$ cat src/rtl/rx_word_assembler.sv
// Packs consecutive UART bytes into NB_WORD words, first byte in the LSBs.
// Ports: clock/reset, s_tick, rx_done_tick/din in; word_ready/overflow_clr in;
//   word_valid/word_out/byte_cnt/timeout_pulse/overflow out.
module rx_word_assembler #(
  parameter  int NB_DATA       = 8,
  parameter  int NB_WORD       = 32,
  parameter  int TIMEOUT_TICKS = 4096,
  parameter  int NB_TO         = 16,
  localparam int N             = NB_WORD / NB_DATA,
  localparam int NB_CNT        = $clog2(N)
) (
  input  logic               clock,
  input  logic               reset,
  input  logic               s_tick,
  input  logic               rx_done_tick,
  input  logic [NB_DATA-1:0] din,
  input  logic               word_ready,
  input  logic               overflow_clr,
  output logic               word_valid,
  output logic [NB_WORD-1:0] word_out,
  output logic [NB_CNT-1:0]  byte_cnt,
  output logic               timeout_pulse,
  output logic               overflow
);

  typedef enum logic {
    IDLE,
    COLLECT
  } state_t;

  localparam logic [NB_TO-1:0] TO_LAST =
    NB_TO'((TIMEOUT_TICKS > 0) ? TIMEOUT_TICKS - 1 : 0);
  localparam logic [NB_CNT-1:0] CNT_LAST = NB_CNT'(N - 1);

  state_t             state, state_n;
  logic [NB_CNT-1:0]  cnt_n;
  logic [NB_TO-1:0]   to_cnt, to_n;
  logic [NB_WORD-1:0] asm_reg, word_nxt;
  logic               complete;
  logic               expire;
  logic               can_load;

  always_comb begin
    state_n  = state;
    cnt_n    = byte_cnt;
    to_n     = to_cnt;
    word_nxt = asm_reg;
    complete = 1'b0;
    expire   = 1'b0;
    unique case (state)
      IDLE: begin
        to_n = '0;
        if (rx_done_tick) begin
          word_nxt[NB_DATA-1:0] = din;
          cnt_n   = NB_CNT'(1);
          state_n = COLLECT;
        end
      end
      COLLECT: begin
        if (rx_done_tick) begin
          word_nxt[int'(byte_cnt)*NB_DATA +: NB_DATA] = din;
          to_n = '0;
          if (byte_cnt == CNT_LAST) begin
            complete = 1'b1;
            cnt_n    = '0;
            state_n  = IDLE;
          end else begin
            cnt_n = byte_cnt + NB_CNT'(1);
          end
        end else if (TIMEOUT_TICKS > 0 && s_tick) begin
          // Expire on the tick that would make the count reach the limit.
          if (to_cnt == TO_LAST) begin
            expire  = 1'b1;
            cnt_n   = '0;
            to_n    = '0;
            state_n = IDLE;
          end else begin
            to_n = to_cnt + NB_TO'(1);
          end
        end
      end
    endcase
  end

  always_ff @(posedge clock or posedge reset) begin
    if (reset) begin
      state    <= IDLE;
      byte_cnt <= '0;
      to_cnt   <= '0;
      asm_reg  <= '0;
    end else begin
      state    <= state_n;
      byte_cnt <= cnt_n;
      to_cnt   <= to_n;
      asm_reg  <= (complete || expire) ? '0 : word_nxt;
    end
  end

  // A draining buffer can take the new word on the same edge.
  assign can_load = !word_valid || word_ready;

  always_ff @(posedge clock or posedge reset) begin
    if (reset) begin
      word_valid    <= 1'b0;
      word_out      <= '0;
      timeout_pulse <= 1'b0;
      overflow      <= 1'b0;
    end else begin
      timeout_pulse <= expire;
      if (complete && can_load) begin
        word_out   <= word_nxt;
        word_valid <= 1'b1;
      end else if (word_valid && word_ready) begin
        word_valid <= 1'b0;
      end
      if (complete && !can_load) begin
        overflow <= 1'b1;
      end else if (overflow_clr) begin
        overflow <= 1'b0;
      end
    end
  end

endmodule

$ cat config.mk
export PLATFORM = asap7
export DESIGN_NAME = rx_word_assembler
export DESIGN_NICKNAME = d
export VERILOG_FILES = /design/src/rtl/rx_word_assembler.sv
export SDC_FILE = /design/constraint.sdc
export NUM_CORES = 1
export LEC_CHECK = 0
export BUFFER_PORTS_ARGS = -buffer_cell BUFx3_ASAP7_75t_R
export CORE_ASPECT_RATIO = 0.9
export CORE_MARGIN = 1
export CORE_UTILIZATION = 40
export CORNER = WC
export CTS_CLUSTER_SIZE = 10
export DETAILED_ROUTE_END_ITERATION = 8
export HOLD_SLACK_MARGIN = 8.0
export PLACE_DENSITY = 0.57
export SETUP_SLACK_MARGIN = 15.0
export SLEW_MARGIN = 20
export SYNTH_ARGS = -nofsm -noshare
export SYNTH_HDL_FRONTEND = slang
export SYNTH_SLANG_ARGS = --single-unit
$ cat constraint.sdc
# times in ps, capacitances in fF
create_clock -name clock -period 470 [get_ports clock]
set_input_delay 47 -clock clock [delete_from_list [all_inputs] [get_ports clock]]
set_output_delay 47 -clock clock [all_outputs]
set_load 1 [all_outputs]
# Yosys cells after proc, flatten, opt, wreduce, memory -nomap -nowiden
# Index checks and enable logic that the tools add are counted.
dict set report op_classes {
  n_addsub 3
  eq_ne 5
  n_shift 2
  muxes 33
  bitwise_logic 1
  n_reduce_logical 10
}
# operator count
set ops {}
lappend ops {{$mux 32} 2}
lappend ops {{$mux 16} 3}
lappend ops {{$neg 5->33} 1}
lappend ops {{$shift 8x33->32 const A} 1}
lappend ops {{$shiftx 8x33->32} 1}
lappend ops {{$bwmux 32} 1}
lappend ops {{$pmux 16 s2} 1}
lappend ops {{$mux 24} 1}
lappend ops {{$add 16x1->16 const B} 1}
lappend ops {{$eq 16x12->1 const B} 1}
lappend ops {{$mux 1} 16}
lappend ops {{$pmux 8 s2} 1}
lappend ops {{$mux 2} 5}
lappend ops {{$mux 8} 1}
lappend ops {{$pmux 2 s2} 1}
lappend ops {{$reduce_bool 2->1} 2}
lappend ops {{$logic_and 1x1->1} 3}
lappend ops {{$ne 3x2->1 const B} 1}
lappend ops {{$ne 3x3->1 const B} 1}
lappend ops {{$reduce_and 3->1} 1}
lappend ops {{$add 2x1->2 const B} 1}
lappend ops {{$eq 2x2->1 const B} 1}
lappend ops {{$logic_not 1->1} 2}
lappend ops {{$logic_or 1x1->1} 2}
lappend ops {{other kinds (3)} 3}
dict set report totals {
  register_bits 86
  in_bits 14
  output_inout_bits 37
  wordCells 62
}

# Depth between registers and ports, before layout
# Gate-level depths: netlist of run 1.
dict set report depth {
  depth_word 7
  ltp_mapped 7
  mapped_depth_nobuf 4
}

# Least setup slack after synthesis of run 1
# Ideal clock, no wire load.
dict set report synth_timing {
  kind {flip-flop to flip-flop}
  start {register to_cnt[0]}
  end {register to_cnt[10]}
  setup_time_ps 10.6
  t_arrival_ps 430.4
  t_required_ps 459.4
  setup_slack_ps 29.0
  stages_incl_launch_ff 8
  path_buffers 3
  synth_period_minus_slack_ps 441.0
  path_cell_list {DFFASRHQNx1 OR4x1 BUFx3 OR3x1 OA211x2 BUFx6f OA211x2 BUFx6f}
}
dict set report synth_between {
  elab_chain_cells 5
  word_cells_on_any_way 6
  classes_between {add/sub: 1; eq/ne: 1; mux: 4}
}
# item line_no
set synth_rtl {}
lappend synth_rtl {{start: declaration} 37} ;# logic [NB_TO-1:0] to_cnt, to_n;
lappend synth_rtl {{start signal: assignment} 94} ;# to_cnt <= to_n;
lappend synth_rtl {{$add 16x1->16 / $eq 16x12->1 (equally long branches)} {78, 72}}
lappend synth_rtl {{$mux 16 (*)} 72} ;# if (to_cnt == TO_LAST) begin
lappend synth_rtl {{$mux 16 (*)} 70} ;# end else if (TIMEOUT_TICKS > 0 && s_tick) begin
lappend synth_rtl {{$mux 16 (*)} 60} ;# if (rx_done_tick) begin
lappend synth_rtl {{$pmux 16 s2 (*)} 50} ;# unique case (state)
# Mark *: on every way between the ends. The rest lies on a longest branch, timed or not. The select of a mux whose other input is x is not followed.
# A chain may end at the register's enable or synchronous reset.

# Worst setup path after layout of run 1
dict set report layout_timing {
  start {register byte_cnt[0]}
  end {register word_out[5]}
}
dict set report layout_between {
  elab_chain_cells 5
  word_cells_on_any_way 11
  classes_between {add/sub: 1; eq/ne: 1; shift: 2; mux: 6; reduce/logical: 1}
}
# item line_no
set layout_rtl {}
lappend layout_rtl {{start: declaration} 21} ;# output logic [NB_CNT-1:0] byte_cnt,
lappend layout_rtl {{start signal: assignment} 93} ;# byte_cnt <= cnt_n;
lappend layout_rtl {{$neg 5->33 / $eq 2x2->1 (equally long branches)} {61, 63}}
lappend layout_rtl {{$shiftx 8x33->32, or another cell as far along} 61} ;# word_nxt[int'(byte_cnt)*NB_DATA +: NB_DATA] = din;
lappend layout_rtl {{$bwmux 32 / $mux 1 (equally long branches)} {61, 60}}
lappend layout_rtl {{$mux 32 / $mux 1 (equally long branches)} {60, 50}}
lappend layout_rtl {{$pmux 8 s2 / $logic_and 1x1->1 (equally long branches)} {50, 110}}
lappend layout_rtl {{end signal: assignment} 111} ;# word_out <= word_nxt;
lappend layout_rtl {{end: declaration} 20} ;# output logic [NB_WORD-1:0] word_out,
# Parallel ways exist; a longest one is shown, timed or not.

==> key figures, run 1 <==
Timing
  – F_max: 2320 MHz
  – Final WS setup: 38.7 ps
  – RSZ-0062 raised after global routing: false
  – Worst slew pin tran: 175 ps
  – Hold Violations, Final: 0
  – Min Clock Period, post-route: 431 ps
  – Slew HR: 45.4%
  – Slew Limit Fails: 0
  – Tcrit/Tclk final: 91.8%
  – Setup violators final: 0
  – Clk_skew: 6.04 ps
  – Setup tns final: 0 ps

Critical path
  – CP max stage delay: 132 ps
  – Critical path arrival: 495 ps
  – Crit path cell chain: INVx1, AND5x1, OR2x2, OA21x2
  – Worst path required time: 534 ps
  – Critical Path Start Type: register
  – R2R Setup Slk: 39 ps
  – R2r startpoint: byte_cnt[0]$_DFFE_PP0P_
  – Critical Path Sink Type: register
  – Reg2Reg Depth: 4
  – Critical path's slowest cell: AND5x1
  – Reg-to-reg critical path endpoint: word_out[5]$_DFFE_PP0P_
  – Max FO, Critical Path: 16
  – Crit Path Category: register to register

Synth
  – Synth warn: 1
  – Syn avg cell area: 0.148 sq um
  – Register area share after synthesis: 52.2%
  – FF+latch count, synth: 78
  – Main flop type after synthesis: DFFASRHQNx1
  – Mapped Area: 56.6 sq um
  – Async S/R FF share, synth: 100%
  – Cells after Synth: 382
  – Post-synth cell types: 31

Detailed routing
  – Initial DRC count: 94
  – M4 WL: 81 um
  – Remaining DRCs: 0
  – Drt wl/cell: 1.84 um
  – 1st-pass router iterations: 4
  – Wl on M2: 460 um
  – Total number of vias: 3850
  – ANT nets after route: 0
  – Routed wl M3: 524 um
  – Routed Wire Length: 1110 um
  – DR vias/cell: 6.40

Finish
  – Layout cell share with drive strength beyond 1: 34.8%
  – Fin nets: 529
  – # diodes: 0
  – Most frequent cells in the layout: DFFASRHQNx1, TIEHIx1, INVx1
  – Number of flip-flops in the largest register: 32
  – Synth-to-Final Area Change: 20.0%

Die
  – Core Box Area: 138 sq um
  – Starting density of the core: 41.0%
  – Die height: 13.3 um
  – Die W: 14.5 um
  – I/O pins: 51
  – Die area: 193 sq um
  – # rows: 41

CTS
  – Max H-tree Level: 3
  – Post-CTS setup buffers: 0
  – Post_cts resized: 0
  – Clock sink count: 78
  – CTS buffer count: 9
  – Clk root buf: BUFx4
  – CTS tree: done
  – Clock Path Buffers: 2
  – Clk pin slew, worst setup/hold paths: 36 ps
  – Cts hold-fix bufs: 7
  – Clock Latency Late Sink: 92 ps

Power
  – Leak: 635 nW
  – Maximum VDD drop: 2.61 mV
  – Pwr/cell area: 8320 nW/um^2

Place
  – DP HPWL: 780 um
  – Place WS: 39.0 ps
  – Routability congestion estimate from global placement: 0.530
  – IO Port Bufs: 50

Status
  – Outcome: completed

Global routing
  – Largest net degree at the start of global routing: 37
  – First-pass GRT wire length: 1770 um
  – All-Layer GR Usage: 7.31%
  – Total congestion overflow: 0
  – Vias in the first global route: 3455

Hold path
  – Worst hold-check path type: input port to asynchronous set/reset pin

Flow run
  – Max cap viols: 0
stage by stage:
stage                     total power, mW  cell area (sq um)  std cells  utilization, %  hold slack (ps)
after floorplan                     0.403               60.0        459               -             36.6
after global placement              0.468               65.5        576            47.4             59.5
after detailed placement            0.469               65.5        576            47.4             59.8
after CTS                           0.570               67.8        599            49.1             9.09
after global routing                0.591               68.0        602            49.2             7.34
final                               0.566               68.0        602            49.2             14.2
cells in the mapped netlist (10+ instances only):
cell type	instances	share of area [%]
NAND2x1	20	3.1
AO21x1	21	3.2
AOI21x1	16	3.3
BUFx2	24	3.1
DFFASRHQNx1	78	52
AND3x1	17	2.6
INVx1	58	4.5
OR3x1	10	1.5
AND4x2	13	2.7
OR2x2	28	4.3
OR4x1	10	1.8
AND5x1	17	3.5
AND2x2	14	2.2
layer usage:
layer	vias to the layer above	part of all wire, %	GRT usage, %
M7	-	0	0
M6	0	0	0
M5	0	3.5	2.75
M4	39	7.3	2.21
M3	167	47	13.8
M2	2186	42	17.4
M1	1458	-	-
worst max-delay path by stage:
| stage | startpoint | to | slack, ps | cells after the start |
|---|---|---|---|---|
| 4_1_cts | byte_cnt[0]$_DFFE_PP0P_ | word_out[5]$_DFFE_PP0P_ | 34 | 4 |
| 3_5_place_dp | state$_DFF_PP0_ | word_out[2]$_DFFE_PP0P_ | 39 | 4 |
| 5_1_grt | byte_cnt[0]$_DFFE_PP0P_ | word_out[6]$_DFFE_PP0P_ | 17 | 4 |
| 3_3_place_gp | state$_DFF_PP0_ | word_out[0]$_DFFE_PP0P_ | 48 | 4 |
| 6_report | byte_cnt[0]$_DFFE_PP0P_ | word_out[5]$_DFFE_PP0P_ | 39 | 4 |
| 2_1_floorplan | to_cnt[0]$_DFFE_PP0P_ | to_cnt[10]$_DFFE_PP0P_ | 29 | 7 |
report_power, final:
part	total (mW)	switching (mW)	internal (mW)
Combinational	0.216	0.0914	0.124
Clock	0.101	0.0517	0.0498
Sequential	0.248	0.0306	0.218
Total	0.566	0.174	0.391
cell families after synthesis:
logic type | Yosys count | synth area share [%]
AND/OR/NAND/NOR | 146 | 24.9
buffers and inverters | 91 | 9.32
flip-flops | 78 | 52.2
AO/OA/AOI/OAI | 60 | 11.8
XOR/XNOR | 6 | 1.70
other | 1 | 0.0772
worst max-delay path, delay by kind of cell, from the launching register on:
kind	cells	cell delay, ps
buffers and inverters	1	51
AND/OR/NAND/NOR	2	194
AO/OA/AOI/OAI	1	32
flip-flops	1	123
cell type report:
cell class	instances	area [sq um]
Timing Repair Buffer	78	6.50
Fill cell	770	70.1
Multi-Input combinational cell	212	21.8
Inverter	58	2.57
Clock buffer	14	1.62
Tap cell	82	2.39
Tie cell	78	3.41
Clock inverter	2	0.160
Sequential cell	78	29.6
Note: power is estimated with default switching activity, not from simulation.
==> inputs of run 2 (changes only) <==
--- a/config.mk
+++ b/config.mk
@@ -5,15 +5,16 @@
 export SDC_FILE = /design/constraint.sdc
 export NUM_CORES = 1
 export LEC_CHECK = 0
-export BUFFER_PORTS_ARGS = -buffer_cell BUFx3_ASAP7_75t_R
 export CORE_ASPECT_RATIO = 0.9
 export CORE_MARGIN = 1
 export CORE_UTILIZATION = 40
 export CORNER = WC
 export CTS_CLUSTER_SIZE = 10
 export DETAILED_ROUTE_END_ITERATION = 8
+export DONT_BUFFER_PORTS = 1
+export GPL_TIMING_DRIVEN = 1
 export HOLD_SLACK_MARGIN = 8.0
-export PLACE_DENSITY = 0.57
+export PLACE_DENSITY = 0.54
 export SETUP_SLACK_MARGIN = 15.0
 export SLEW_MARGIN = 20
 export SYNTH_ARGS = -nofsm -noshare
==> key figures, run 2 (synthesis gave the netlist of run 1 again) <==
Timing
  – Final WS setup: 34.0 ps
  – Tcrit/Tclk final: 92.8%
  – Setup tns final: 0 ps
  – Min Clock Period, post-route: 436 ps
  – Setup violators final: 0
  – Slew Limit Fails: 0
  – RSZ-0062 raised after global routing: false
  – Worst slew pin tran: 178 ps
  – Hold Violations, Final: 0
  – Fin Hold WS: 12.1 ps
  – Slew HR: 44.4%
  – F_max: 2290 MHz
  – Clk_skew: 7.20 ps

Detailed routing
  – ANT nets after route: 0
  – Total number of vias: 3671
  – Drt wl/cell: 1.97 um
  – Routed Wire Length: 1100 um
  – DR vias/cell: 6.56
  – Remaining DRCs: 0
  – Initial DRC count: 104
  – 1st-pass router iterations: 4

Power
  – Maximum VDD drop: 2.79 mV
  – Leak: 571 nW
  – Total power: 0.521 mW
  – Pwr/cell area: 8090 nW/um^2

Die
  – Die area: 193 sq um
  – Core Box Area: 138 sq um
  – # rows: 41
  – I/O pins: 51
  – Starting density of the core: 41.0%
  – Die height: 13.3 um
  – Die W: 14.5 um

Place
  – Routability congestion estimate from global placement: 0.536
  – DP HPWL: 768 um
  – IO Port Bufs: 0
  – Placed instance area: 61.1 sq um
  – Placed cell count: 525
  – Place WS: 42.4 ps

Finish
  – Synth-to-Final Area Change: 13.8%
  – Fin util: 46.7%
  – Fin nets: 487
  – Number of flip-flops in the largest register: 32
  – # diodes: 0
  – Most frequent cells in the layout: DFFASRHQNx1, TIEHIx1, INVx1
  – Non-filler instance count after layout: 560
  – Layout cell share with drive strength beyond 1: 29.1%
  – Post-route cell area: 64.4 sq um

Status
  – Outcome: completed

Critical path
  – Critical Path Start Type: register
  – R2R Setup Slk: 34 ps
  – Max FO, Critical Path: 16
  – Crit Path Category: register to register
  – Critical path arrival: 500 ps
  – Critical Path Sink Type: register
  – Worst path required time: 534 ps

CTS
  – CTS tree: done
  – Clock Latency Late Sink: 94 ps
  – Clock Path Buffers: 2
  – Clk root buf: BUFx4
  – Clock sink count: 78
  – Max H-tree Level: 3
  – Clk pin slew, worst setup/hold paths: 34 ps
  – CTS buffer count: 9

Global routing
  – Vias in the first global route: 3215
  – First-pass GRT wire length: 1740 um
  – All-Layer GR Usage: 7.16%
  – Largest net degree at the start of global routing: 40
  – Total congestion overflow: 0

Flow run
  – Max cap viols: 0

Hold path
  – Worst hold-check path type: input port to register
run 2: changes by cell type in the layout (fill, tap and decap cells not counted):
cell,previous run,this run
BUFx2,24,32
BUFx3,56,2
BUFx6f,0,3
BUFx8,2,3
INVx3,2,3
INVx4,1,0
run 2: critical path, stage by stage (launching register included):
cell and delay (ps):
DFFASRHQNx1 140, INVx1 41, AND5x1 130, OR2x2 62, OA21x2 32
run 2: timing repair:
action / in CTS / in global routing
hold buffers: 19 / 0
setup buffers: 0 / 0
hold endpoints to repair: 76 / 0
run 2: final timing paths:
check,end,cells after the start,start
max,word_out[2]$_DFFE_PP0P_,4,state$_DFF_PP0_
min,word_out[9]$_DFFE_PP0P_,3,word_ready
max reg2reg,word_out[2]$_DFFE_PP0P_,4,state$_DFF_PP0_
min reg2reg,word_out[23]$_DFFE_PP0P_,1,word_out[23]$_DFFE_PP0P_
max in group asynchronous,word_out[19]$_DFFE_PP0P_,4,reset
min in group asynchronous,to_cnt[5]$_DFFE_PP0P_,4,reset
run 2: layout make-up:
| cell class | count | area [sq um] |
|---|---|---|
| inverter | 58 | 2.57 |
| multi-input combinational | 212 | 21.8 |
| tie | 78 | 3.41 |
| tap | 82 | 2.39 |
| sequential | 78 | 29.6 |
| clock buffer | 14 | 1.72 |
| timing repair buffer | 36 | 2.87 |
| fill | 731 | 73.6 |
| clock inverter | 2 | 0.146 |
run 2: metal layers:
metal | wire [um] | track usage [%] | share of wire (%)
M2 | 474 | 17.5 | 43
M3 | 488 | 12.7 | 44
M4 | 116 | 3.77 | 11
M5 | 24 | 1.51 | 2.2
M6 | 0 | 0 | 0
M7 | 0 | 0 | 0
run 2: report_power, final:
group / internal, mW / switching [mW] / leakage, nW
sequential: 0.218 / 0.0318 / 179
combinational: 0.0857 / 0.0819 / 359
clock: 0.0535 / 0.0502 / 32.1
==> inputs of run 3 (changes only) <==
--- a/config.mk
+++ b/config.mk
@@ -15,7 +15,7 @@
 export GPL_TIMING_DRIVEN = 1
 export HOLD_SLACK_MARGIN = 8.0
 export PLACE_DENSITY = 0.54
-export SETUP_SLACK_MARGIN = 15.0
+export SETUP_SLACK_MARGIN = 50.0
 export SLEW_MARGIN = 20
 export SYNTH_ARGS = -nofsm -noshare
 export SYNTH_HDL_FRONTEND = slang
==> key figures, run 3 (synthesis gave the netlist of run 1 again) <==
Critical path
  – Max FO, Critical Path: 26
  – Worst path most repeated cell: BUFx2
  – Critical Path Start Type: register
  – Crit Path Category: register to register
  – CP top delay family: buffers and inverters
  – CP max stage delay: 103 ps
  – Critical Path Sink Type: register
  – Critical path's slowest cell: DFFASRHQNx1
  – Crit path cell chain: BUFx2, OR3x1, OR2x2, BUFx3, OAI22x1, BUFx2
  – Worst path required time: 535 ps
  – WP buf/inv: 3
  – Critical path arrival: 471 ps

Finish
  – Layout cell share with drive strength beyond 1: 31.3%
  – # diodes: 0
  – Fin nets: 497
  – Most frequent cells in the layout: DFFASRHQNx1, TIEHIx1, INVx1
  – Synth-to-Final Area Change: 15.3%
  – Number of flip-flops in the largest register: 32
  – Post-route cell area: 65.3 sq um

Detailed routing
  – ANT nets after route: 0
  – Drt wl/cell: 1.99 um
  – Remaining DRCs: 0
  – M4 WL: 94 um
  – Initial DRC count: 96
  – Routed Wire Length: 1130 um
  – Wl on M2: 438 um
  – DR vias/cell: 6.63
  – Total number of vias: 3760
  – Routed wl M3: 563 um
  – 1st-pass router iterations: 2

Die
  – Die W: 14.5 um
  – # rows: 41
  – Core Box Area: 138 sq um
  – Starting density of the core: 41.0%
  – Die height: 13.3 um
  – Die area: 193 sq um
  – I/O pins: 51

CTS
  – Clk pin slew, worst setup/hold paths: 32 ps
  – Clock Latency Late Sink: 92 ps
  – Clock sink count: 78
  – CTS tree: done
  – Max H-tree Level: 3
  – CTS buffer count: 9
  – Clk root buf: BUFx4
  – Clock Path Buffers: 2

Place
  – Placed instance area: 61.0 sq um
  – DP HPWL: 728 um
  – Routability congestion estimate from global placement: 0.535
  – IO Port Bufs: 0
  – Place WS: 48.1 ps

Power
  – Pwr/cell area: 7840 nW/um^2
  – Leak: 586 nW
  – Maximum VDD drop: 2.13 mV

Timing
  – Tcrit/Tclk final: 86.4%
  – RSZ-0062 raised after global routing: false
  – Clk_skew: 6.19 ps
  – Slew Limit Fails: 0
  – Fin Hold WS: 11.6 ps
  – Final WS setup: 64.0 ps
  – Worst slew pin tran: 148 ps
  – Slew HR: 53.6%
  – Setup violators final: 0
  – Min Clock Period, post-route: 406 ps
  – Setup tns final: 0 ps
  – F_max: 2460 MHz
  – Hold Violations, Final: 0

Global routing
  – All-Layer GR Usage: 7.41%
  – Vias in the first global route: 3426
  – First-pass GRT wire length: 1790 um
  – Total congestion overflow: 0
  – Largest net degree at the start of global routing: 35

Status
  – Outcome: completed

Hold path
  – Worst hold-check path type: input port to asynchronous set/reset pin

Flow run
  – Max cap viols: 0
## run 3: cell type report
type | count | area (sq um)
Inverter | 58 | 2.60
Timing Repair Buffer | 46 | 3.75
Multi-Input combinational cell | 212 | 22.1
Clock inverter | 1 | 0.0729
Sequential cell | 78 | 29.6
Clock buffer | 12 | 1.37
Fill cell | 750 | 72.8
Tie cell | 78 | 3.41
Tap cell | 82 | 2.39
## run 3: worst paths after layout
path	end	cells past startpoint	from	slack, ps
worst min-delay path	word_out[7]$_DFFE_PP0P_	3	reset	12
worst max register to register	overflow$_DFFE_PP0P_	6	byte_cnt[0]$_DFFE_PP0P_	64
min in group clock	state$_DFF_PP0_	2	rx_done_tick	14
worst min register to register	word_out[10]$_DFFE_PP0P_	1	word_out[10]$_DFFE_PP0P_	83
worst max-delay path	overflow$_DFFE_PP0P_	6	byte_cnt[0]$_DFFE_PP0P_	64
max in group asynchronous	word_out[29]$_DFFE_PP0P_	4	reset	319
## run 3: through the flow
step	total power, mW	util (%)	cells
global placement	0.417	44.2	523
CTS	0.513	46.7	559
finish	0.512	47.3	567
global route	0.535	47.3	567
floorplan	0.403	-	459
detailed placement	0.419	44.2	523
## run 3: routing by layer
metal / part of all wire [%] / vias to the layer above / global-route usage [%]
M7: 0 / - / 0
M6: 0 / 0 / 0
M5: 3.0 / 0 / 1.90
M4: 8.3 / 37 / 3.32
M3: 50 / 187 / 14.8
M2: 39 / 2146 / 16.4
M1: - / 1390 / -
## run 3: what timing repair did
| action | in CTS | in global routing |
|---|---|---|
| hold endpoints to repair | 89 | 10 |
| hold buffers | 20 | 1 |
| pin swaps | 0 | 1 |
| setup buffers | 3 | 7 |
| gates resized for setup | 4 | 4 |
| endpoints found under the setup margin | 36 | 44 |
## run 3: worst min-delay path, stage by stage
cell and delay (ps):
BUFx2 23, BUFx2 29, INVx3 52
## run 3: where the power goes
part	internal [mW]	switching (mW)
registers	0.218	0.0300
logic	0.0882	0.0848
clock network	0.0418	0.0487
